## src/rtl/uart_rx_fifo_if.sv

```systemverilog
// -----------------------------------------------------------------------------
// uart_rx_fifo_if
// Pop-side bus between the receive FIFO and the APB register block.
//   rd_en    : pop request (register block -> FIFO)
//   rd_data  : head entry data, first-word-fall-through (FIFO -> register block)
//   rd_err   : head entry error bit
//   empty    : FIFO holds no entries
//   full     : FIFO holds DEPTH entries
//   count    : number of stored entries
// Modports: master = register block side, slave = FIFO side.
// -----------------------------------------------------------------------------
interface uart_rx_fifo_if #(
  parameter int DATA_WIDTH = 8,
  parameter int DEPTH      = 16
) ();

  logic                     rd_en;
  logic [DATA_WIDTH-1:0]    rd_data;
  logic                     rd_err;
  logic                     empty;
  logic                     full;
  logic [$clog2(DEPTH):0]   count;

  modport master (
    output rd_en,
    input  rd_data, rd_err, empty, full, count
  );

  modport slave (
    input  rd_en,
    output rd_data, rd_err, empty, full, count
  );

endinterface

```

## src/rtl/uart_rx_fifo.sv

```systemverilog
// -----------------------------------------------------------------------------
// uart_rx_fifo
// Receive-side buffer behind uart_rx. Every completed frame {rx_error, rx_data}
// is captured once into a first-word-fall-through FIFO that the register block
// pops through rd_if. Reports sticky overrun, a level interrupt and, when
// built with UART_RXF_TIMEOUT_EN defined, a character-timeout interrupt.
//
// Ports:
//   clk, rst     : clock, synchronous active-high reset
//   rx_data      : received byte from uart_rx
//   rx_ready     : frame complete (pulse or held level; rising edge = one write)
//   rx_error     : parity/stop error of the current frame
//   baud_en_16x  : oversample tick, used only by the timeout counter
//   rd_if        : pop bus (rd_en, rd_data, rd_err, empty, full, count)
//   overrun      : sticky, a frame was dropped because the FIFO was full
//   ovr_clr      : clears overrun (a same-cycle drop wins)
//   level_irq    : count >= THRESHOLD
//   timeout_irq  : no FIFO activity for TIMEOUT_TICKS ticks while not empty
//
// Optional feature macro: UART_RXF_TIMEOUT_EN (undefined -> timeout_irq = 0).
// -----------------------------------------------------------------------------
module uart_rx_fifo #(
  parameter int DATA_WIDTH    = 8,
  parameter int DEPTH         = 16,
  parameter int THRESHOLD     = 8,
  parameter int TIMEOUT_TICKS = 640
) (
  input  logic                  clk,
  input  logic                  rst,
  input  logic [DATA_WIDTH-1:0] rx_data,
  input  logic                  rx_ready,
  input  logic                  rx_error,
  input  logic                  baud_en_16x,
  uart_rx_fifo_if.slave         rd_if,
  output logic                  overrun,
  input  logic                  ovr_clr,
  output logic                  level_irq,
  output logic                  timeout_irq
);

  localparam int PTR_W   = $clog2(DEPTH);
  localparam int CNT_W   = PTR_W + 1;
  localparam int ENTRY_W = DATA_WIDTH + 1;

  localparam logic [CNT_W-1:0] DEPTH_C  = CNT_W'(DEPTH);
  localparam logic [CNT_W-1:0] THRESH_C = CNT_W'(THRESHOLD);
  localparam logic [CNT_W-1:0] ZERO_C   = {CNT_W{1'b0}};

  // Storage and state
  logic [ENTRY_W-1:0] mem_r [DEPTH];
  logic [PTR_W-1:0]   wr_ptr_r;
  logic [PTR_W-1:0]   rd_ptr_r;
  logic [CNT_W-1:0]   count_r;
  logic               rx_ready_q_r;
  logic [ENTRY_W-1:0] head_r;
  logic               empty_r;
  logic               full_r;
  logic               overrun_r;
  logic               level_irq_r;

  // Next-state helpers
  logic               wr_strobe_s;
  logic               rd_accept_s;
  logic               wr_accept_s;
  logic               drop_s;
  logic [ENTRY_W-1:0] wr_entry_s;
  logic [PTR_W-1:0]   wr_ptr_next_s;
  logic [PTR_W-1:0]   rd_ptr_next_s;
  logic [CNT_W-1:0]   count_next_s;
  logic [ENTRY_W-1:0] head_next_s;

  // Write strobe, pop/write acceptance and next pointer/count values.
  // A pop frees a slot in the same cycle, so a write into a full FIFO that is
  // being popped is accepted and does not count as a drop.
  always_comb begin
    wr_strobe_s   = rx_ready & ~rx_ready_q_r;
    wr_entry_s    = {rx_error, rx_data};
    rd_accept_s   = rd_if.rd_en & (count_r != ZERO_C);
    wr_accept_s   = 1'b0;
    drop_s        = 1'b0;
    wr_ptr_next_s = wr_ptr_r;
    rd_ptr_next_s = rd_ptr_r;
    count_next_s  = count_r;

    if (wr_strobe_s && ((count_r != DEPTH_C) || rd_accept_s)) begin
      wr_accept_s = 1'b1;
    end else if (wr_strobe_s) begin
      drop_s = 1'b1;
    end else begin
      wr_accept_s = 1'b0;
    end

    if (wr_accept_s) begin
      wr_ptr_next_s = wr_ptr_r + PTR_W'(1);
    end else begin
      wr_ptr_next_s = wr_ptr_r;
    end

    if (rd_accept_s) begin
      rd_ptr_next_s = rd_ptr_r + PTR_W'(1);
    end else begin
      rd_ptr_next_s = rd_ptr_r;
    end

    case ({wr_accept_s, rd_accept_s})
      2'b10:   count_next_s = count_r + CNT_W'(1);
      2'b01:   count_next_s = count_r - CNT_W'(1);
      default: count_next_s = count_r;
    endcase
  end

  // Next head value; bypasses the write data when the entry being written
  // becomes the head, and forces zero when the FIFO will be empty.
  always_comb begin
    head_next_s = {ENTRY_W{1'b0}};
    if (count_next_s == ZERO_C) begin
      head_next_s = {ENTRY_W{1'b0}};
    end else if (wr_accept_s && (wr_ptr_r == rd_ptr_next_s)) begin
      head_next_s = wr_entry_s;
    end else begin
      head_next_s = mem_r[rd_ptr_next_s];
    end
  end

  // Entry storage; no reset needed since entries are only read once written.
  always_ff @(posedge clk) begin
    if (!rst && wr_accept_s) begin
      mem_r[wr_ptr_r] <= wr_entry_s;
    end
  end

  // Pointers, count, registered status flags and head output.
  always_ff @(posedge clk) begin
    if (rst) begin
      rx_ready_q_r <= 1'b0;
      wr_ptr_r     <= {PTR_W{1'b0}};
      rd_ptr_r     <= {PTR_W{1'b0}};
      count_r      <= ZERO_C;
      head_r       <= {ENTRY_W{1'b0}};
      empty_r      <= 1'b1;
      full_r       <= 1'b0;
      level_irq_r  <= 1'b0;
    end else begin
      rx_ready_q_r <= rx_ready;
      wr_ptr_r     <= wr_ptr_next_s;
      rd_ptr_r     <= rd_ptr_next_s;
      count_r      <= count_next_s;
      head_r       <= head_next_s;
      empty_r      <= (count_next_s == ZERO_C);
      full_r       <= (count_next_s == DEPTH_C);
      level_irq_r  <= (count_next_s >= THRESH_C);
    end
  end

  // Sticky overrun; a new drop takes priority over a same-cycle clear.
  always_ff @(posedge clk) begin
    if (rst) begin
      overrun_r <= 1'b0;
    end else if (drop_s) begin
      overrun_r <= 1'b1;
    end else if (ovr_clr) begin
      overrun_r <= 1'b0;
    end
  end

`ifdef UART_RXF_TIMEOUT_EN
  localparam int             TO_W     = $clog2(TIMEOUT_TICKS + 1);
  localparam logic [TO_W-1:0] TICKS_C = TO_W'(TIMEOUT_TICKS);

  logic [TO_W-1:0] to_cnt_r;
  logic [TO_W-1:0] to_cnt_next_s;
  logic            timeout_irq_r;
  logic            timeout_irq_next_s;

  // Idle-tick counter: restarts on any accepted transfer or while empty,
  // saturates at TIMEOUT_TICKS; the irq holds until the next transfer.
  always_comb begin
    to_cnt_next_s      = to_cnt_r;
    timeout_irq_next_s = timeout_irq_r;
    if (wr_accept_s || rd_accept_s) begin
      to_cnt_next_s      = {TO_W{1'b0}};
      timeout_irq_next_s = 1'b0;
    end else if (count_r == ZERO_C) begin
      to_cnt_next_s      = {TO_W{1'b0}};
      timeout_irq_next_s = timeout_irq_r;
    end else if (baud_en_16x && (to_cnt_r != TICKS_C)) begin
      to_cnt_next_s      = to_cnt_r + TO_W'(1);
      timeout_irq_next_s = timeout_irq_r | (to_cnt_r + TO_W'(1) == TICKS_C);
    end else begin
      to_cnt_next_s      = to_cnt_r;
      timeout_irq_next_s = timeout_irq_r;
    end
  end

  // Timeout counter and irq registers.
  always_ff @(posedge clk) begin
    if (rst) begin
      to_cnt_r      <= {TO_W{1'b0}};
      timeout_irq_r <= 1'b0;
    end else begin
      to_cnt_r      <= to_cnt_next_s;
      timeout_irq_r <= timeout_irq_next_s;
    end
  end

  assign timeout_irq = timeout_irq_r;
`else
  // Feature not built: the tick input and timeout length are not used.
  logic unused_timeout_s;
  assign unused_timeout_s = baud_en_16x | (TIMEOUT_TICKS < 1);
  assign timeout_irq      = 1'b0;
`endif

  assign rd_if.rd_data = head_r[DATA_WIDTH-1:0];
  assign rd_if.rd_err  = head_r[DATA_WIDTH];
  assign rd_if.empty   = empty_r;
  assign rd_if.full    = full_r;
  assign rd_if.count   = count_r;
  assign overrun       = overrun_r;
  assign level_irq     = level_irq_r;

endmodule
```

## src/flat_wrapper.sv

```systemverilog
// flat-port wrapper written by rule: the top's interface ports become plain ports
module uart_rx_fifo_flat 
#(
  parameter int DATA_WIDTH    = 8,
  parameter int DEPTH         = 16,
  parameter int THRESHOLD     = 8,
  parameter int TIMEOUT_TICKS = 640
)
  (clk, rst, rx_data, rx_ready, rx_error, baud_en_16x, overrun, ovr_clr, level_irq, timeout_irq, rd_if_rd_en, rd_if_rd_data, rd_if_rd_err, rd_if_empty, rd_if_full, rd_if_count);
  uart_rx_fifo_if #(.DATA_WIDTH(DATA_WIDTH), .DEPTH(DEPTH)) rd_if_i ();
  input  logic clk;
  input  logic rst;
  input  logic [DATA_WIDTH-1:0] rx_data;
  input  logic rx_ready;
  input  logic rx_error;
  input  logic baud_en_16x;
  output logic overrun;
  input  logic ovr_clr;
  output logic level_irq;
  output logic timeout_irq;
  input wire logic [$bits(rd_if_i.rd_en)-1:0] rd_if_rd_en;
  output wire logic [$bits(rd_if_i.rd_data)-1:0] rd_if_rd_data;
  output wire logic [$bits(rd_if_i.rd_err)-1:0] rd_if_rd_err;
  output wire logic [$bits(rd_if_i.empty)-1:0] rd_if_empty;
  output wire logic [$bits(rd_if_i.full)-1:0] rd_if_full;
  output wire logic [$bits(rd_if_i.count)-1:0] rd_if_count;
  assign rd_if_i.rd_en = rd_if_rd_en;
  assign rd_if_rd_data = rd_if_i.rd_data;
  assign rd_if_rd_err = rd_if_i.rd_err;
  assign rd_if_empty = rd_if_i.empty;
  assign rd_if_full = rd_if_i.full;
  assign rd_if_count = rd_if_i.count;
  uart_rx_fifo #(.DATA_WIDTH(DATA_WIDTH), .DEPTH(DEPTH), .THRESHOLD(THRESHOLD), .TIMEOUT_TICKS(TIMEOUT_TICKS)) u_core (.clk(clk), .rst(rst), .rx_data(rx_data), .rx_ready(rx_ready), .rx_error(rx_error), .baud_en_16x(baud_en_16x), .rd_if(rd_if_i), .overrun(overrun), .ovr_clr(ovr_clr), .level_irq(level_irq), .timeout_irq(timeout_irq));
endmodule
```

## config.mk

```make
export PLATFORM = asap7
export DESIGN_NAME = uart_rx_fifo_flat
export DESIGN_NICKNAME = d
export VERILOG_FILES = /design/src/rtl/uart_rx_fifo_if.sv /design/src/rtl/uart_rx_fifo.sv /design/src/flat_wrapper.sv
export SDC_FILE = /design/constraint.sdc
export NUM_CORES = 1
export LEC_CHECK = 0
export ABC_CLOCK_PERIOD_IN_PS = 520
export BUFFER_PORTS_ARGS = -buffer_cell BUFx2_ASAP7_75t_R
export CORE_MARGIN = 0.5
export CORE_UTILIZATION = 62
export CORNER = TC
export DETAILED_ROUTE_END_ITERATION = 16
export MAX_ROUTING_LAYER = M5
export PLACE_DENSITY = 0.82
export SYNTH_ARGS = -nofsm -noshare
export SYNTH_HDL_FRONTEND = slang
export SYNTH_SLANG_ARGS = --single-unit
```

## constraint.sdc

```tcl
# times in ps, capacitances in fF
create_clock -name clk -period 520 [get_ports clk]
set_clock_uncertainty 10 [all_clocks]
set_input_delay 104 -clock clk [delete_from_list [all_inputs] [get_ports clk]]
set_output_delay 104 -clock clk [all_outputs]
set_load 2 [all_outputs]
```

## asap7_excerpts/config.mk

```make
# From asap7/config.mk (excerpt)
# A value set with ?= is a default, which the design's own settings replace.
export DONT_USE_CELLS          = *x1p*_ASAP7* *xp*_ASAP7*
export DONT_USE_CELLS          += SDF* ICG*
export MIN_ROUTING_LAYER       ?= M2
export MIN_CLK_ROUTING_LAYER   ?= M4
export MAX_ROUTING_LAYER       ?= M7
```

## asap7_excerpts/tech.lef

```lef
# From asap7/lef/asap7_tech_1x_201209.lef (excerpt)
LAYER M1
  TYPE ROUTING ;
  DIRECTION VERTICAL ;
  PITCH 0.036 ;
  WIDTH 0.018 ;
END M1
LAYER M2
  TYPE ROUTING ;
  DIRECTION HORIZONTAL ;
  WIDTH 0.018 ;
  PITCH 0.045 0.036 ;
END M2
LAYER M3
  TYPE ROUTING ;
  DIRECTION VERTICAL ;
  PITCH 0.036 ;
  WIDTH 0.018 ;
END M3
LAYER M4
  TYPE ROUTING ;
  DIRECTION HORIZONTAL ;
  PITCH 0.048 ;
  WIDTH 0.024 ;
END M4
LAYER M5
  TYPE ROUTING ;
  DIRECTION VERTICAL ;
  PITCH 0.048 ;
  WIDTH 0.024 ;
END M5
LAYER M6
  TYPE ROUTING ;
  DIRECTION HORIZONTAL ;
  PITCH 0.064 ;
  WIDTH 0.032 ;
END M6
LAYER M7
  TYPE ROUTING ;
  DIRECTION VERTICAL ;
  PITCH 0.064 ;
  WIDTH 0.032 ;
  TYPE ROUTING ;
  DIRECTION VERTICAL ;
END M7
# From asap7/lef/asap7sc7p5t_28_R_1x_220121a.lef (excerpt)
SITE asap7sc7p5t
  CLASS CORE ;
  SIZE 0.054 BY 0.270 ;
END asap7sc7p5t
```

## asap7_excerpts/setRC.tcl

```tcl
# From asap7/setRC.tcl (excerpt)
# kohm/um and fF/um, for estimates until the routed wires are extracted.
set_layer_rc -layer M2 -resistance 4.62311E-02 -capacitance 1.84542E-01
set_layer_rc -layer M3 -resistance 3.63251E-02 -capacitance 1.53955E-01
set_layer_rc -layer M4 -resistance 2.03083E-02 -capacitance 1.89434E-01
set_layer_rc -layer M5 -resistance 1.93005E-02 -capacitance 1.71593E-01
set_layer_rc -layer M6 -resistance 1.18619E-02 -capacitance 1.76146E-01
set_layer_rc -layer M7 -resistance 1.25311E-02 -capacitance 1.47030E-01
set_wire_rc -signal -resistance 3.23151E-02 -capacitance 1.73323E-01
set_wire_rc -clock -resistance 5.13971E-02 -capacitance 1.44549E-01
```

## asap7_excerpts/cells.lib

```liberty
/* Parts of the Liberty data used for synthesis and timing (excerpt, values as in the source).
   Cells: for some kinds of gate, the type with the most total area after synthesis of run 1. Some
   cells of the worst setup path after synthesis of run 1 are included. Delay tables are given for
   some arcs of that path, cut to the rows and columns near its slews and loads. Of an arc's
   conditions, only those that set its delay on the path are kept. The other tables are samples, cut
   to their first index points. Units and nominal conditions, the same in each file, are given once.
   Everything else is left out. */
/* asap7/lib/NLDM/asap7sc7p5t_AO_RVT_TT_nldm_211120.lib.gz */
library (asap7sc7p5t_AO_RVT_TT_nldm_211120) {
  delay_model : table_lookup;
  capacitive_load_unit (1,ff);
  leakage_power_unit : "1pW";
  time_unit : "1ps";
  voltage_unit : "1V";
  nom_temperature : 25;
  nom_voltage : 0.7;
  operating_conditions (PVT_0P7V_25C) {
    process : 1;
    temperature : 25;
    voltage : 0.7;
  }
  lu_table_template (delay_template_7x7_x1) {
    variable_1 : input_net_transition;
    variable_2 : total_output_net_capacitance;
  }
  cell (AOI21x1_ASAP7_75t_R) {
    area : 0.11664;
    pin (Y) {
      direction : output;
      function : "(!A1 * !B) + (!A2 * !B)";
      max_capacitance : 23.04;
      timing () {
        related_pin : "A2";
        timing_sense : negative_unate;
        timing_type : combinational;
        cell_rise (delay_template_7x7_x1) {
          index_1 ("5, 10, 20");
          index_2 ("2.88, 5.76");
          values ( \
            "18.6841, 29.846", \
            "20.0967, 31.2791", \
            "22.8172, 33.9947" \
          );
        }
      }
    }
    pin (A1) {
      direction : input;
      capacitance : 1.11252;
      rise_capacitance : 1.09883;
      fall_capacitance : 1.11252;
    }
    pin (A2) {
      direction : input;
      capacitance : 0.963289;
      rise_capacitance : 0.963289;
      fall_capacitance : 0.962465;
    }
    pin (B) {
      direction : input;
      capacitance : 1.13437;
      rise_capacitance : 1.13437;
      fall_capacitance : 1.1324;
    }
  }
}
/* asap7/lib/NLDM/asap7sc7p5t_INVBUF_RVT_TT_nldm_220122.lib.gz */
library (asap7sc7p5t_INVBUF_RVT_TT_nldm_211120) {
  lu_table_template (delay_template_7x7_x1) {
    variable_1 : input_net_transition;
    variable_2 : total_output_net_capacitance;
  }
  cell (INVx1_ASAP7_75t_R) {
    area : 0.04374;
    pin (Y) {
      direction : output;
      function : "!A";
      max_capacitance : 46.08;
      timing () {
        related_pin : "A";
        timing_sense : negative_unate;
        timing_type : combinational;
        cell_fall (delay_template_7x7_x1) {
          index_1 ("20, 40, 80, 160");
          index_2 ("0.72, 1.44, 2.88");
          values ( \
            "10.1061, 13.3743, 18.4017", \
            "13.269, 17.8226, 24.5832", \
            "17.3575, 23.7179, 33.1966", \
            "22.5185, 31.2389, 44.3655" \
          );
        }
      }
    }
    pin (A) {
      direction : input;
      capacitance : 0.619928;
      rise_capacitance : 0.619928;
      fall_capacitance : 0.619647;
    }
  }
}
/* asap7/lib/NLDM/asap7sc7p5t_OA_RVT_TT_nldm_211120.lib.gz */
library (asap7sc7p5t_OA_RVT_TT_nldm_211120) {
  lu_table_template (delay_template_7x7_x1) {
    variable_1 : input_net_transition;
    variable_2 : total_output_net_capacitance;
  }
  power_lut_template (power_template_7x7_x1) {
    variable_1 : input_transition_time;
    variable_2 : total_output_net_capacitance;
  }
  cell (OA211x2_ASAP7_75t_R) {
    area : 0.11664;
    pin (Y) {
      direction : output;
      function : "(A1 * B * C) + (A2 * B * C)";
      max_capacitance : 92.16;
      timing () {
        related_pin : "B";
        timing_sense : positive_unate;
        timing_type : combinational;
        when : "(A1 * !A2 * C)";
        cell_rise (delay_template_7x7_x1) {
          index_1 ("20, 40, 80, 160");
          index_2 ("1.44, 2.88");
          values ( \
            "30.5514, 34.6914", \
            "35.2752, 39.3389", \
            "41.9264, 46.1961", \
            "51.2386, 55.7007" \
          );
        }
      }
    }
    pin (A1) {
      direction : input;
      capacitance : 0.488092;
      rise_capacitance : 0.483123;
      fall_capacitance : 0.488092;
    }
    pin (A2) {
      direction : input;
      capacitance : 0.516908;
      rise_capacitance : 0.516651;
      fall_capacitance : 0.516908;
    }
    pin (B) {
      direction : input;
      capacitance : 0.393812;
      rise_capacitance : 0.393812;
      fall_capacitance : 0.387549;
    }
    pin (C) {
      direction : input;
      capacitance : 0.404454;
      rise_capacitance : 0.404454;
      fall_capacitance : 0.395856;
    }
  }
  cell (OA21x2_ASAP7_75t_R) {
    area : 0.10206;
    leakage_power () {
      value : 177.822;
    }
    pin (Y) {
      direction : output;
      function : "(A1 * B) + (A2 * B)";
      max_capacitance : 92.16;
      internal_power () {
        related_pin : "B";
        when : "(!A1 * A2)";
        rise_power (power_template_7x7_x1) {
          index_1 ("5, 10");
          index_2 ("1.44, 2.88");
          values ( \
            "0.171632, 0.179926", \
            "0.167973, 0.176017" \
          );
        }
      }
    }
    pin (A1) {
      direction : input;
      capacitance : 0.554684;
      rise_capacitance : 0.547145;
      fall_capacitance : 0.554684;
    }
    pin (A2) {
      direction : input;
      capacitance : 0.584891;
      rise_capacitance : 0.583924;
      fall_capacitance : 0.584891;
    }
    pin (B) {
      direction : input;
      capacitance : 0.572654;
      rise_capacitance : 0.572654;
      fall_capacitance : 0.565111;
    }
  }
}
/* asap7/lib/NLDM/asap7sc7p5t_SEQ_RVT_TT_nldm_220123.lib */
library (asap7sc7p5t_SEQ_RVT_TT_nldm_220123) {
  power_lut_template (passive_power_template_7x1) {
    variable_1 : input_transition_time;
  }
  cell (DFFHQNx1_ASAP7_75t_R) {
    area : 0.2916;
    leakage_power () {
      value : 229.737;
    }
    pin (QN) {
      direction : output;
      function : "IQN";
      max_capacitance : 46.08;
    }
    pin (CLK) {
      direction : input;
      capacitance : 0.474736;
      rise_capacitance : 0.474467;
      fall_capacitance : 0.474736;
      internal_power () {
        when : "(!D * !QN)";
        fall_power (passive_power_template_7x1) {
          index_1 ("5, 10");
          values ( \
            "0.573837, 0.570405" \
          );
        }
      }
    }
    pin (D) {
      direction : input;
      capacitance : 0.558822;
      rise_capacitance : 0.558822;
      fall_capacitance : 0.555706;
    }
    ff (IQN,IQNN) {
      clocked_on : "CLK";
      next_state : "!D";
    }
  }
}
/* asap7/lib/NLDM/asap7sc7p5t_SIMPLE_RVT_TT_nldm_211120.lib.gz */
library (asap7sc7p5t_SIMPLE_RVT_TT_nldm_211120) {
  lu_table_template (delay_template_7x7_x1) {
    variable_1 : input_net_transition;
    variable_2 : total_output_net_capacitance;
  }
  cell (FAx1_ASAP7_75t_R) {
    area : 0.20412;
    pin (CON) {
      direction : output;
      function : "(!A * !B) + (!A * !CI) + (!B * !CI)";
      max_capacitance : 46.08;
      timing () {
        related_pin : "CI";
        timing_sense : negative_unate;
        timing_type : combinational;
        when : "(!A * B)";
        cell_rise (delay_template_7x7_x1) {
          index_1 ("5, 10, 20");
          index_2 ("1.44, 2.88");
          values ( \
            "24.3588, 35.7799", \
            "25.8776, 37.3081", \
            "28.9828, 40.3977" \
          );
        }
      }
    }
    pin (SN) {
      direction : output;
      function : "(A * B * !CI) + (A * !B * CI) + (!A * B * CI) + (!A * !B * !CI)";
      max_capacitance : 46.08;
    }
    pin (A) {
      direction : input;
      capacitance : 1.82696;
      rise_capacitance : 1.82329;
      fall_capacitance : 1.82696;
    }
    pin (B) {
      direction : input;
      capacitance : 1.99671;
      rise_capacitance : 1.99586;
      fall_capacitance : 1.99671;
    }
    pin (CI) {
      direction : input;
      capacitance : 1.49446;
      rise_capacitance : 1.4923;
      fall_capacitance : 1.49446;
    }
  }
  cell (NAND2x1_ASAP7_75t_R) {
    area : 0.08748;
    leakage_power () {
      value : 91.2355;
    }
    pin (Y) {
      direction : output;
      function : "(!A) + (!B)";
      max_capacitance : 46.08;
    }
    pin (A) {
      direction : input;
      capacitance : 0.990183;
      rise_capacitance : 0.990183;
      fall_capacitance : 0.953971;
    }
    pin (B) {
      direction : input;
      capacitance : 0.990331;
      rise_capacitance : 0.988843;
      fall_capacitance : 0.990331;
    }
  }
  cell (OR3x1_ASAP7_75t_R) {
    area : 0.08748;
    pin (Y) {
      direction : output;
      function : "(A) + (B) + (C)";
      max_capacitance : 46.08;
      timing () {
        related_pin : "A";
        timing_sense : positive_unate;
        timing_type : combinational;
        cell_rise (delay_template_7x7_x1) {
          index_1 ("20, 40, 80");
          index_2 ("1.44, 2.88, 5.76");
          values ( \
            "20.9173, 26.7486, 38.197", \
            "24.7738, 30.6284, 42.1631", \
            "29.7214, 35.622, 47.1563" \
          );
        }
      }
    }
    pin (A) {
      direction : input;
      capacitance : 0.591509;
      rise_capacitance : 0.591509;
      fall_capacitance : 0.589412;
    }
    pin (B) {
      direction : input;
      capacitance : 0.553062;
      rise_capacitance : 0.541743;
      fall_capacitance : 0.553062;
    }
    pin (C) {
      direction : input;
      capacitance : 0.553348;
      rise_capacitance : 0.540973;
      fall_capacitance : 0.553348;
    }
  }
  cell (OR4x1_ASAP7_75t_R) {
    area : 0.10206;
    pin (Y) {
      direction : output;
      function : "(A) + (B) + (C) + (D)";
      max_capacitance : 46.08;
      timing () {
        related_pin : "B";
        timing_sense : positive_unate;
        timing_type : combinational;
        cell_fall (delay_template_7x7_x1) {
          index_1 ("10, 20");
          index_2 ("0.72, 1.44, 2.88, 5.76");
          values ( \
            "35.3552, 39.434, 46.0291, 57.0658", \
            "37.5363, 41.6042, 48.1986, 59.2439" \
          );
        }
      }
    }
    pin (A) {
      direction : input;
      capacitance : 0.596175;
      rise_capacitance : 0.596175;
      fall_capacitance : 0.592498;
    }
    pin (B) {
      direction : input;
      capacitance : 0.551855;
      rise_capacitance : 0.541074;
      fall_capacitance : 0.551855;
    }
    pin (C) {
      direction : input;
      capacitance : 0.547777;
      rise_capacitance : 0.537029;
      fall_capacitance : 0.547777;
    }
    pin (D) {
      direction : input;
      capacitance : 0.567232;
      rise_capacitance : 0.554792;
      fall_capacitance : 0.567232;
    }
  }
  cell (XNOR2x2_ASAP7_75t_R) {
    area : 0.16038;
    pin (Y) {
      direction : output;
      function : "(A * B) + (!A * !B)";
      max_capacitance : 92.16;
      timing () {
        related_pin : "B";
        timing_sense : positive_unate;
        timing_type : combinational;
        when : "A";
        cell_fall (delay_template_7x7_x1) {
          index_1 ("10, 20, 40");
          index_2 ("1.44, 2.88");
          values ( \
            "27.3931, 31.0147", \
            "29.8218, 33.4497", \
            "34.4441, 38.0622" \
          );
        }
      }
    }
    pin (A) {
      direction : input;
      capacitance : 0.972655;
      rise_capacitance : 0.968393;
      fall_capacitance : 0.972655;
    }
    pin (B) {
      direction : input;
      capacitance : 0.940348;
      rise_capacitance : 0.940348;
      fall_capacitance : 0.83577;
    }
  }
}
```

* After elaboration in Yosys (flattened, before gate mapping)
Memory sizes are Yosys's and may differ from the RTL's. A register that Yosys moved wholly into a read port is not among the register bits.
Index checks and enable logic that the tools add are counted.
** Operators by class
- Reduce and logical (&&, ||, !) cells :: 8
- Equal/unequal tests :: 4
- Bitwise gates (word level) :: 3
- Magnitude comparators :: 1
- Add/subtract/negate cells :: 4
- Multiplexer cells :: 9
** Operators with widths (number)
- $pmux 5 s2 :: 1
- $add 4x1->4 const B :: 2
- $mux 1 :: 7
- $add 5x1->5 const B :: 1
- $eq 5x5->1 const B :: 1
- $ge 5x4->1 const B :: 1
- $logic_not 5->1 :: 1
- $ne 5x5->1 const B :: 1
- $reduce_bool 5->1 :: 1
- $sub 5x1->5 const B :: 1
- $mux 4 :: 1
- $and 1x1->1 :: 2
- $eq 2x1->1 const B :: 1
- $eq 2x2->1 const B :: 1
- $logic_and 1x1->1 :: 2
- $reduce_bool 2->1 :: 1
- $reduce_or 2->1 :: 1
- $logic_not 1->1 :: 1
- $logic_or 1x1->1 :: 1
- $not 1->1 :: 1
** Storage, ports and cells
- Word-level logic and storage cells :: 38
- Input port bits :: 15
- Register bits after elaboration :: 18
- Bits in writable memories :: 144
- Memories :: 1
** Memories
- u_core.mem_r :: depth 16, bits a word 9, read ports 1, clocked after memory_dff 1, wr ports 1, line uart_rx_fifo.sv:50 : logic [ENTRY_W-1:0] mem_r [DEPTH];

* Depth between registers and ports, before layout
Gate-level depths: netlist of run 1.
- Word-level depth :: 9
- Depth in mapped cells :: 12

* Worst setup path before layout of run 1
No wires, ideal clock.
- Path type :: in2reg
- Start :: input port rd_if_rd_en
- End :: register u_core.head_r[7] (read register of u_core.mem_r)
- Path buffers :: 0
- Slack :: 68.3 ps
- Setup time :: 20.2 ps
- Stages :: 11
- Data required time :: 489.8 ps
- Arrival :: 421.5 ps
- Cells stage by stage :: INVx1 -> OR3x1 -> INVx1 -> FAx1 -> INVx1 -> OR4x1 -> OA31x2 -> XNOR2x2 -> OA211x2 -> AOI21x1 -> OA211x2
** On the way
- Word-level cells in the longest chain between the ends :: 8
** Ends and longest elaborated chain
- start, declared :: line flat_wrapper.sv:21 : input wire logic [$bits(rd_if_i.rd_en)-1:0] rd_if_rd_en;
- $and 1x1->1 (*) :: line uart_rx_fifo.sv:78 : rd_accept_s = rd_if.rd_en & (count_r != ZERO_C);
- $logic_or 1x1->1 :: line uart_rx_fifo.sv:85 : if (wr_strobe_s && ((count_r != DEPTH_C) || rd_accept_s)) begin
- $logic_and 1x1->1 :: line uart_rx_fifo.sv:85
- $mux 1 :: line uart_rx_fifo.sv:85
- $eq 2x1->1 / $eq 2x2->1 (equally long branches) :: line uart_rx_fifo.sv:105 : case ({wr_accept_s, rd_accept_s})
- $pmux 5 s2 :: line uart_rx_fifo.sv:105
- $logic_not 5->1 :: line uart_rx_fifo.sv:116 : if (count_next_s == ZERO_C) begin
- $reduce_or 2->1 (no line)
- end, declared :: line uart_rx_fifo.sv:55 : logic [ENTRY_W-1:0] head_r;
Mark *: on every way between the ends. The rest lies on a longest branch, timed or not.
A chain may end at the register's enable or synchronous reset.

* Worst setup path after layout of run 1
- Start :: register u_core.count_r[2] (netlist: u_core.rd_if.count[2])
- End :: register u_core.head_r[7] (read register of u_core.mem_r)
** On the way
- Word-level cells in the longest chain between the ends :: 9
** Ends and longest elaborated chain
- start, declared :: line uart_rx_fifo.sv:53 : logic [CNT_W-1:0] count_r;
- start signal, assigned :: line uart_rx_fifo.sv:147 : count_r <= count_next_s;
- $reduce_bool 5->1 :: line uart_rx_fifo.sv:78
- $and 1x1->1 :: line uart_rx_fifo.sv:78
- $logic_or 1x1->1 :: line uart_rx_fifo.sv:85
- $logic_and 1x1->1 :: line uart_rx_fifo.sv:85
- $mux 1 :: line uart_rx_fifo.sv:85
- $eq 2x1->1 / $eq 2x2->1 (equally long branches) :: line uart_rx_fifo.sv:105
- $pmux 5 s2 :: line uart_rx_fifo.sv:105
- $logic_not 5->1 :: line uart_rx_fifo.sv:116
- $reduce_or 2->1 (no line)
Several ways; a longest one is shown, not always the timed one.

* The excerpt's cells in the synthesized netlist of run 1
** Cells by type
- DFFHQNx1 :: number 171, area of all instances 49.864 um^2
- OA21x2 :: number 179, area of all instances 18.269 um^2
- NAND2x1 :: number 158, area of all instances 13.822 um^2
- XNOR2x2 :: number 17, area of all instances 2.726 um^2
- OA211x2 :: number 21, area of all instances 2.449 um^2
- OR3x1 :: number 28, area of all instances 2.449 um^2
- INVx1 :: number 41, area of all instances 1.793 um^2
- AOI21x1 :: number 8, area of all instances 0.933 um^2
- FAx1 :: number 1, area of all instances 0.204 um^2
- OR4x1 :: number 2, area of all instances 0.204 um^2
- other types (25) :: number 319, area of all instances 32.630 um^2
- total :: number 945, area of all instances 125.344 um^2

* Cell delays on the worst setup path before layout of run 1
No wires, ideal clock.
** Launch
- Path type :: in2reg
- Input arrival :: 104.0 ps
** Arc by arc
- INVx1 :: pins A->Y, edges fall->rise, input slew 0.0 ps, load 6.26 fF, cell delay 27.2 ps, output arrival 131.2 ps
- OR3x1 :: pins A->Y, edges rise->rise, input slew 56.8 ps, load 2.85 fF, cell delay 32.6 ps, output arrival 163.8 ps
- INVx1 :: pins A->Y, edges rise->fall, input slew 28.5 ps, load 1.49 fF, cell delay 15.5 ps, output arrival 179.2 ps
- FAx1 :: pins CI->CON, edges fall->rise, input slew 16.9 ps, load 1.94 fF, cell delay 32.0 ps, output arrival 211.2 ps
- INVx1 :: pins A->Y, edges rise->fall, input slew 56.8 ps, load 0.55 fF, cell delay 13.7 ps, output arrival 225.0 ps
- OR4x1 :: pins B->Y, edges fall->fall, input slew 15.7 ps, load 1.45 fF, cell delay 40.7 ps, output arrival 265.7 ps
- OA31x2 :: pins B1->Y, edges fall->fall, input slew 19.6 ps, load 0.84 fF, cell delay 30.0 ps, output arrival 295.7 ps
- XNOR2x2 :: pins B->Y, edges fall->fall, input slew 11.3 ps, load 1.40 fF, cell delay 27.6 ps, output arrival 323.4 ps
- OA211x2 :: pins B->Y, edges fall->fall, input slew 11.9 ps, load 1.43 fF, cell delay 37.4 ps, output arrival 360.8 ps
- AOI21x1 :: pins A2->Y, edges fall->rise, input slew 15.6 ps, load 4.25 fF, cell delay 26.9 ps, output arrival 387.7 ps
- OA211x2 :: pins B->Y, edges rise->rise, input slew 45.9 ps, load 0.56 fF, cell delay 33.7 ps, output arrival 421.5 ps
** End of the path
- Arrival :: 421.5 ps
- Data required time :: 489.8 ps
- Slack :: 68.3 ps

==> reports/results.ini, run 1 <==
[power]
internal_power_mw=1.04
netSwitchingFraction_pct=33.9
ir_worst_vdd_mv=3.96
power.switching_mw=0.536
clkPwrFrac_pct=25.3
p_per_area_nw_per_um2=11800
p_leak_nw=130
pwr-share-comb_pct=41.5
seqPwrFrac_pct=33.2
p_total_mw=1.58

[grt]
track_usage_pct=16.8
grt_start_max_net_pins=40
grt_pass1_vias=7353
grt_pass1_wl_um=3770
overflow=0

[cts]
cts_root_buf=BUFx4
cts_made_buffers=17
clk_path_buf_depth=2
cts_resized=0
clk_pin_slew_ps=19
hold_buffers=0
htree_levels=4
tritoncts=done
numClockSinks=171
insertion_delay_ps=87
postCtsSetupRepairBufs=0

[routing]
drc=0
viasPerCell=8.08
wl_m4_um=220
firstDrtPassIters=4
postRouteAntennaNets=0
routed_wl_um=2400
route.vias.total=8480
first_iter_violations=229
wl_m2_um=925
m3_wirelength_um=1210
wl_per_cell_um=2.28

[timing]
relSlewSlack_pct=44.4
fin_crit_sh_pct=91.8
period_minus_slack_ps=477
rsz0062_at_grt=no
fin_tns_setup_ps=0
setup_violations=0
timing.fmax_mhz=2100
hold_violations=0
slew_viol_final=0
worstMarginPinSlew_ps=178

[floorplan]
core_sq_um=199
rows=52
start_util_pct=63.1
die_x_um=15.2
dieArea_sq_um=232
pin_count=34
fp.dieH_um=15.2

[placed_design]
port_buffers=31
dp_hpwl_um=1550
gp_congestion=0.599
placed_area_sq_um=126

[status]
status=completed

[synth]
synth_warnings=1
yosysSeqAreaShare_pct=39.8
syn_avg_cell_area_sq_um=0.133
synth_top_area_cell=DFFHQNx1
synth_cells=945
synthMostInstantiatedCell=OA21x2
synth_ff_type=DFFHQNx1
synth_seq_cells=171
netlist_area_sq_um=125
synth_area_leaders=DFFHQNx1, OA21x2, NAND2x1
synthDistinctLibCells=35
synth.net_count=961
synth_top_cell_area_share_pct=39.8
synth_commonest_cells=OA21x2, DFFHQNx1, NAND2x1, BUFx2, INVx1
async_reset_ff_share_pct=0

[critical_path]
timing.rr.start=u_core.rd_if.count[2]$_SDFF_PP0_
critPathLaunchType=flip-flop
critPathKind=flip-flop to flip-flop
worstPathMaxFanout=10
end_kind=flip-flop
reg2reg_slack_ps=43
rr_endpoint=u_core.head_r[7]$_SDFF_PP0_
crit_required_ps=581
worstPathArrival_ps=538
reg2reg_depth=11

[finish]
drive_above_1_share_pct=40.6
fin_util_pct=67.2
final_cell_area_sq_um=134
diodes=0
nets=949
synthToLayoutAreaGrowth_pct=6.53

[hold_path]
hp-class=primary input to flip-flop
hold_depth=2
hold_path_end=u_core.rx_ready_q_r$_SDFF_PP0_
worstHoldStart=rx_ready

[flow_run]
drv_cap=0

==> critical path: stages (launching register included) <==
cell and delay (ps):
DFFHQNx1 80, AND5x2 49, OR3x1 29, INVx1 17, FAx1 35, INVx1 15
OR4x1 42, OA31x2 31, XNOR2x2 28, OA211x2 40, AOI21x1 40, OA211x2 40
==> layout make-up <==
cell class	count	area, sq um
multi-input cells	657	68.1
tie cells	1	0.0437
clock buffers	24	5.55
clock inverters	8	1.76
well taps	104	3.03
flip-flops and latches	171	49.9
fillers	1001	65.1
repair buffers	44	3.40
inverters	41	1.79
==> power by group through the flow <==
stage          logic [mW]  registers (mW)  clock network [mW]
6_report            0.655           0.525               0.401
5_1_grt             0.680           0.527               0.413
3_3_place_gp        0.647           0.538                   0
4_1_cts             0.652           0.525               0.402
2_1_floorplan       0.579           0.529                   0
3_5_place_dp        0.651           0.539                   0
==> logic make-up (layout without fill, tap and decap cells) <==
kind of cell / count (synthesis) / in the layout / share of synthesized area (%)
other: 1 / 1 / 0.0349
AOI/OAI and AO/OA: 349 / 349 / 31.1
xor gates and xnor gates: 18 / 18 / 2.31
DFF: 171 / 171 / 39.8
and+or+nand+nor: 289 / 289 / 20.8
adders and majority gates: 1 / 1 / 0.163
buffers and inverters: 116 / 117 / 5.87
==> registers in the layout, indices dropped and copies added, names as in the netlist <==
| signal | cells |
|---|---|
| u_core.level_irq | 1 |
| u_core.wr_ptr_r | 4 |
| u_core.rx_ready_q_r | 1 |
| u_core.overrun | 1 |
| u_core.head_r | 9 |
| u_core.rd_if.full | 1 |
| u_core.rd_if.count | 5 |
| u_core.rd_if.empty | 1 |
| u_core.mem_r | 144 |
| u_core.rd_ptr_r | 4 |
==> cell usage in the layout, fill, tap and decap left out, types with 2 or more instances in the layout <==
master / n
CKINVDCx6p67: 3
AO21x1: 34
OAI21x1: 27
NAND2x1: 158
OA222x2: 4
OA21x2: 179
OA22x2: 24
OR3x1: 28
OA211x2: 21
AOI211x1: 3
AO32x1: 18
OR5x1: 6
AND2x2: 39
AND3x1: 14
AO221x1: 5
AND4x1: 10
BUFx3: 13
BUFx24: 4
OAI22x1: 9
OR2x2: 22
AO22x1: 16
INVx5: 2
NOR2x1: 6
AOI21x1: 8
BUFx2: 31
INVx1: 41
OR4x1: 2
BUFx10: 17
DFFHQNx1: 171
XNOR2x2: 17
BUFx4f: 2
==> worst max path at each step <==
stage,startpoint,endpoint,slack (ps)
3_5_place_dp,rx_ready,u_core.head_r[7]$_SDFF_PP0_,30
6_report,u_core.rd_if.count[2]$_SDFF_PP0_,u_core.head_r[7]$_SDFF_PP0_,43
4_1_cts,u_core.rd_if.count[2]$_SDFF_PP0_,u_core.head_r[7]$_SDFF_PP0_,50
3_3_place_gp,rx_ready,u_core.head_r[7]$_SDFF_PP0_,32
5_1_grt,u_core.rd_if.count[2]$_SDFF_PP0_,u_core.head_r[7]$_SDFF_PP0_,36
2_1_floorplan,rd_if_rd_en,u_core.head_r[7]$_SDFF_PP0_,68
==> per-stage QoR <==
stage	hold WS [ps]	cells	setup slack (ps)
after global placement	54.0	1018	31.8
final	31.9	1050	42.8
after global routing	27.0	1050	36.4
after CTS	29.5	1050	50.2
after floorplan	52.7	945	68.3
after detailed placement	53.8	1018	30.0
==> layer usage <==
layer / global-route usage, % / vias to the layer above / part of all wire, %
M1: - / 3273 / -
M2: 30.9 / 4693 / 39
M3: 26.9 / 463 / 51
M4: 2.60 / 51 / 9.2
M5: 2.50 / 0 / 1.6
M6: - / 0 / 0
M7: - / - / 0
Note: power is estimated with default switching activity, not from simulation.
==> run 2: changes to the inputs <==
ABC_CLOCK_PERIOD_IN_PS = 450   (was 520)
CORE_MARGIN = not set   (was 0.5)
clock period = 450 ps   (was 520 ps; I/O delays follow)
==> run 2 against run 1 <==
Effect of this change: cell area is 0.51% higher; worst hold slack worse by 14 ps; global-route usage is 2.0 points lower; die area is 14% higher; critical path type unchanged; highest routed layer unchanged.
==> reports/results.ini, run 2 (synthesized netlist as in run 1, its figures left out) <==
[status]
status=completed

[critical_path]
worstPathArrival_ps=495  ; -43 ps
reg2reg_depth=8  ; -3
worstPathMaxFanout=16  ; +6
critPathKind=flip-flop to flip-flop
timing.rr.start=u_core.rd_if.count[4]$_SDFF_PP0_
end_kind=flip-flop
crit_required_ps=517  ; -64 ps
critPathLaunchType=flip-flop
startpoint=u_core.rd_if.count[4]$_SDFF_PP0_
rr_endpoint=u_core.head_r[6]$_SDFF_PP0_
reg2reg_slack_ps=22  ; -21 ps

[power]
power.switching_mw=0.614  ; +14%
seqPwrFrac_pct=32.9  ; -0.3 points
p_total_mw=1.83  ; +16%
p_per_area_nw_per_um2=13600  ; +15%
clkPwrFrac_pct=24.3  ; -1.0 points
internal_power_mw=1.22  ; +16%
netSwitchingFraction_pct=33.5  ; -0.37 points
pwr-share-comb_pct=42.8  ; +1.3 points
p_leak_nw=133  ; +2.2%
ir_worst_vdd_mv=4.60  ; +16%

[cts]
postCtsSetupRepairBufs=0  ; unchanged
hold_buffers=0  ; unchanged
numClockSinks=171  ; unchanged
cts_made_buffers=17  ; unchanged
cts_resized=0  ; unchanged
clk_path_buf_depth=2  ; unchanged
cts_root_buf=BUFx4
tritoncts=done
htree_levels=4  ; unchanged
clk_pin_slew_ps=17  ; -2 ps
insertion_delay_ps=86  ; about the same

[routing]
first_iter_violations=129  ; -44%
firstDrtPassIters=4  ; unchanged
postRouteAntennaNets=0  ; unchanged
drc=0  ; unchanged
routed_wl_um=2430  ; +1.2%
viasPerCell=7.97  ; -1.3%
route.vias.total=8505  ; +0.29%
wl_per_cell_um=2.27  ; -0.44%

[finish]
mostFrequentLayoutCells=OA21x2, DFFHQNx1, NAND2x1
final_cell_area_sq_um=134  ; +0.51%
multiInputGateArea_sq_um=68.1  ; unchanged
regMostFlops=u_core.mem_r
nets=966  ; +1.8%
fin_util_pct=67.6  ; +0.34 points
drive_above_1_share_pct=41.6  ; +1.0 points
fillerInstances=1026  ; +2.5%
diodes=0  ; unchanged
largest_reg_flops=144  ; unchanged
seqCellArea_sq_um=49.9  ; unchanged
final_common_cell=OA21x2
synthToLayoutAreaGrowth_pct=7.07

[flow_run]
drv_cap=0  ; unchanged

[grt]
overflow=0  ; unchanged
grt_start_max_net_pins=41  ; +2.5%
grt_pass1_vias=7684  ; +4.5%
grt_pass1_wl_um=3880  ; +2.9%
track_usage_pct=14.9  ; -2.0 points

[timing]
fin_crit_sh_pct=95.2  ; +3.4 points
holdWs_ps=17.9  ; -14.0 ps
period_minus_slack_ps=428  ; -49.0 ps
timing.fmax_mhz=2340  ; +11%
fin_tns_setup_ps=0  ; unchanged
hold_violations=0  ; unchanged
setup_violations=0  ; unchanged
relSlewSlack_pct=45.9  ; +1.5 points
slew_viol_final=0  ; unchanged
rsz0062_at_grt=no
worstMarginPinSlew_ps=173  ; -4.74 ps

[floorplan]
fp.dieH_um=16.2  ; +6.6%
dieArea_sq_um=263  ; +14%
pin_count=34  ; unchanged
die_x_um=16.2  ; +6.6%
rows=52  ; unchanged
start_util_pct=63.1  ; unchanged
core_sq_um=199  ; unchanged

[hold_path]
hold_depth=2  ; unchanged
worstHoldStart=rx_ready
hp-class=primary input to flip-flop
hold_path_end=u_core.rx_ready_q_r$_SDFF_PP0_

[placed_design]
placed_area_sq_um=128  ; +1.3%
gp_congestion=0.659  ; +9.9%
port_buffers=31  ; unchanged
dp_hpwl_um=1610  ; +3.8%

run 2: changes by cell type in the layout (fill, tap and decap cells not counted):
cell,before,now
BUFx3,13,28
BUFx10,17,22
CKINVDCx6p67,3,0
INVx6,1,4
BUFx24,4,2
BUFx4f,2,0
BUFx6f,0,2
INVx5,2,0
BUFx2,31,32
run 2: power by group through the flow:
stage                     sequential (mW)  combinational, mW  clock, mW
after detailed placement            0.617              0.777          0
after floorplan                     0.611              0.669          0
after global placement              0.617              0.773          0
after CTS                           0.602              0.780      0.446
after global routing                0.605              0.814      0.459
final                               0.602              0.784      0.445
run 2: worst max-delay path: stages, from the launching register on:
cell	delay, ps
DFFHQNx1	69
AND5x2	41
BUFx3	35
OR4x1	32
XNOR2x2	55
XNOR2x1	29
OR5x1	73
OR2x2	36
OA211x2	35
run 2: area by class of cell:
cell class	count	share of cell area (%)
multi-input combinational	657	50.7
inverter	41	1.34
clock inverter	6	0.641
timing repair buffer	61	3.73
tie	1	0.0326
sequential	171	37.2
tap	104	2.26
clock buffer	26	4.13
run 2: metal layers:
| layer | wire (um) | global-route usage, % | up-vias |
|---|---|---|---|
| M3 | 1230 | 23.5 | 451 |
| M2 | 933 | 27.1 | 4701 |
| M5 | 47 | 2.51 | 0 |
| M6 | 0 | - | 0 |
| M1 | - | - | 3307 |
| M7 | 0 | - | - |
| M4 | 213 | 2.15 | 46 |
run 2: per-stage QoR:
stage | std cells | setup WS (ps)
after global placement | 1035 | 4.22
after detailed placement | 1035 | 2.00
after floorplan | 945 | 10.2
after global routing | 1067 | 10.1
after CTS | 1067 | 25.4
final | 1067 | 21.8
run 2: worst max-delay path by stage:
stage	end	cells past startpoint	slack, ps
after floorplan	u_core.head_r[7]$_SDFF_PP0_	12	10
after global placement	u_core.head_r[7]$_SDFF_PP0_	12	4
after detailed placement	u_core.head_r[7]$_SDFF_PP0_	12	2
after CTS	u_core.head_r[7]$_SDFF_PP0_	8	25
after global routing	u_core.head_r[5]$_SDFF_PP0_	8	10
final	u_core.head_r[6]$_SDFF_PP0_	8	22
==> run 3: changes to the inputs <==
CAP_MARGIN = 20   (was not set)
CORE_UTILIZATION = 64   (was 62)
CTS_BUF_LIST = BUFx4_ASAP7_75t_R   (was not set)
CTS_CLUSTER_SIZE = 24   (was not set)
PLACE_DENSITY = 0.84   (was 0.82)
==> run 3 against run 2 <==
Effect of this change: die area decreased by 2.7%; core utilization up 1.3 points; worst setup slack worse by 4.1 ps; first-iteration DRC count is 44% higher; wire length fell by 0.25%; clock power is 37% lower; critical path depth increased by 3; sequential share of layout area is 0.58 points higher; sequential power shrank 0.7%; total power fell by 9.5%; final cell count shrank 0.28%; worst hold slack improved by 0.17 ps; largest cell class unchanged; largest power group unchanged; highest routed layer unchanged.
==> reports/results.ini, run 3 (synthesized netlist as in run 1, its figures left out) <==
[status]
status=completed

[floorplan]
core_sq_um=192  ; -3.4%
pin_count=34  ; unchanged
dieArea_sq_um=256  ; -2.7%
die_x_um=16.0  ; -1.4%
start_util_pct=65.3  ; +2.2 points
fp.dieH_um=16.0  ; -1.4%
rows=51  ; -1.9%

[finish]
final_common_cell=OA21x2
nets=965  ; -0.10%
largest_reg_flops=144  ; unchanged
diodes=0  ; unchanged
synthToLayoutAreaGrowth_pct=5.43
mostFrequentLayoutCells=OA21x2, DFFHQNx1, NAND2x1
drive_above_1_share_pct=41.6  ; -0.061 points
final_cells=1064  ; -0.28%
regMostFlops=u_core.mem_r

[grt]
grt_start_max_net_pins=41  ; unchanged
track_usage_pct=14.9  ; +0.095 points
grt_pass1_wl_um=3850  ; -0.82%
grt_pass1_vias=7622  ; -0.81%
overflow=0  ; unchanged

[cts]
cts_root_buf=BUFx4
clk_pin_slew_ps=33  ; +16 ps
hold_buffers=0  ; unchanged
htree_levels=4  ; unchanged
postCtsSetupRepairBufs=0  ; unchanged
numClockSinks=171  ; unchanged
cts_resized=0  ; unchanged
tritoncts=done
insertion_delay_ps=80  ; -6 ps
clk_path_buf_depth=2  ; unchanged
cts_made_buffers=17  ; unchanged

[critical_path]
reg2reg_depth=11  ; +3
critPathLaunchType=flip-flop
worstPathMaxFanout=10  ; -6
crit_chain=AND5x2 -> OR3x1 -> INVx1 -> FAx1 -> INVx1 -> OR4x1 -> OA31x2 -> XNOR2x2 -> OA211x2 -> AOI21x1 -> OA211x2
crit_family=compound AO/OA/AOI/OAI gates
rr_endpoint=u_core.head_r[7]$_SDFF_PP0_
path_buf_inv=2  ; +1
cpMaxStageDelayCell=DFFHQNx1
timing.rr.start=u_core.rd_if.count[4]$_SDFF_PP0_
slowest_delay_ps=74  ; about the same
crit_required_ps=507  ; -9 ps
end_kind=flip-flop
worstPathArrival_ps=490  ; -5 ps
critPathKind=flip-flop to flip-flop
reg2reg_slack_ps=18  ; -4 ps

[routing]
route.vias.total=8537  ; +0.38%
postRouteAntennaNets=0  ; unchanged
firstDrtPassIters=4  ; unchanged
drc=0  ; unchanged
first_iter_violations=186  ; +44%
wl_per_cell_um=2.27  ; about the same
viasPerCell=8.02  ; +0.66%
routed_wl_um=2420  ; -0.25%

[hold_path]
hold_path_end=u_core.rx_ready_q_r$_SDFF_PP0_
worstHoldStart=rx_ready
hp-class=primary input to flip-flop
hold_depth=2  ; unchanged

[timing]
rsz0062_at_grt=no
period_minus_slack_ps=432  ; +4.11 ps
fin_tns_setup_ps=0  ; unchanged
fin_crit_sh_pct=96.1  ; +0.91 points
timing.fmax_mhz=2310  ; -0.95%
relSlewSlack_pct=46.5  ; +0.60 points
worstMarginPinSlew_ps=171  ; -1.92 ps
hold_violations=0  ; unchanged
slew_viol_final=0  ; unchanged
setup_violations=0  ; unchanged

[power]
ir_worst_vdd_mv=4.04  ; -12%
p_leak_nw=128  ; -3.7%
p_per_area_nw_per_um2=12500  ; -8.1%

[placed_design]
place_inst=1032  ; -0.29%
port_buffers=31  ; unchanged
dp_hpwl_um=1600  ; -0.36%
gp_congestion=0.667  ; +1.3%

[flow_run]
drv_cap=0  ; unchanged

[run 3: cell type report]
class | instances | area (sq um)
clock buffer | 18 | 1.84
clock inverter | 14 | 2.60
fill | 978 | 59.7
inverter | 41 | 1.79
multi-input combinational | 657 | 68.1
sequential | 171 | 49.9
tap | 102 | 2.97
tie | 1 | 0.0437
timing repair buffer | 60 | 4.97
[run 3: routing by layer]
metal | vias to the layer above | track usage (%) | wire length (um)
M6 | 0 | - | 0
M7 | - | - | 0
M4 | 59 | 3.12 | 248
M5 | 0 | 2.54 | 62
M1 | 3306 | - | -
M2 | 4624 | 27.3 | 918
M3 | 548 | 23.0 | 1190
[run 3: worst max path at each step]
stage | startpoint | endpoint | slack, ps | depth (start not counted)
floorplan | u_core.rd_if.count[2]$_SDFF_PP0_ | u_core.head_r[7]$_SDFF_PP0_ | 10 | 12
global placement | rx_ready | u_core.head_r[7]$_SDFF_PP0_ | 1 | 12
detailed placement | rx_ready | u_core.head_r[7]$_SDFF_PP0_ | -3 | 12
CTS | u_core.rd_if.count[4]$_SDFF_PP0_ | u_core.head_r[7]$_SDFF_PP0_ | 20 | 11
global route | u_core.rd_if.count[4]$_SDFF_PP0_ | u_core.head_r[7]$_SDFF_PP0_ | 5 | 11
finish | u_core.rd_if.count[4]$_SDFF_PP0_ | u_core.head_r[7]$_SDFF_PP0_ | 18 | 11
[run 3: through the flow]
stage / area, sq um / power (mW) / worst slack [ps] / hold slack, ps / util [%]
final: 132 / 1.66 / 17.7 / 18.0 / 68.9
after global routing: 132 / 1.70 / 5.24 / 12.7 / 68.9
after CTS: 132 / 1.65 / 20.3 / 17.1 / 68.9
after detailed placement: 128 / 1.39 / -2.74 / 54.0 / 66.6
after global placement: 128 / 1.39 / 0.993 / 54.1 / 66.6
after floorplan: 125 / 1.28 / 10.2 / 52.7 / -
[run 3: power by group]
| part | switching, mW | total (mW) | internal [mW] |
|---|---|---|---|
| sequential | 0.0408 | 0.598 | 0.557 |
| clock | 0.187 | 0.281 | 0.0941 |
| combinational | 0.391 | 0.778 | 0.387 |
| total | 0.618 | 1.66 | 1.04 |
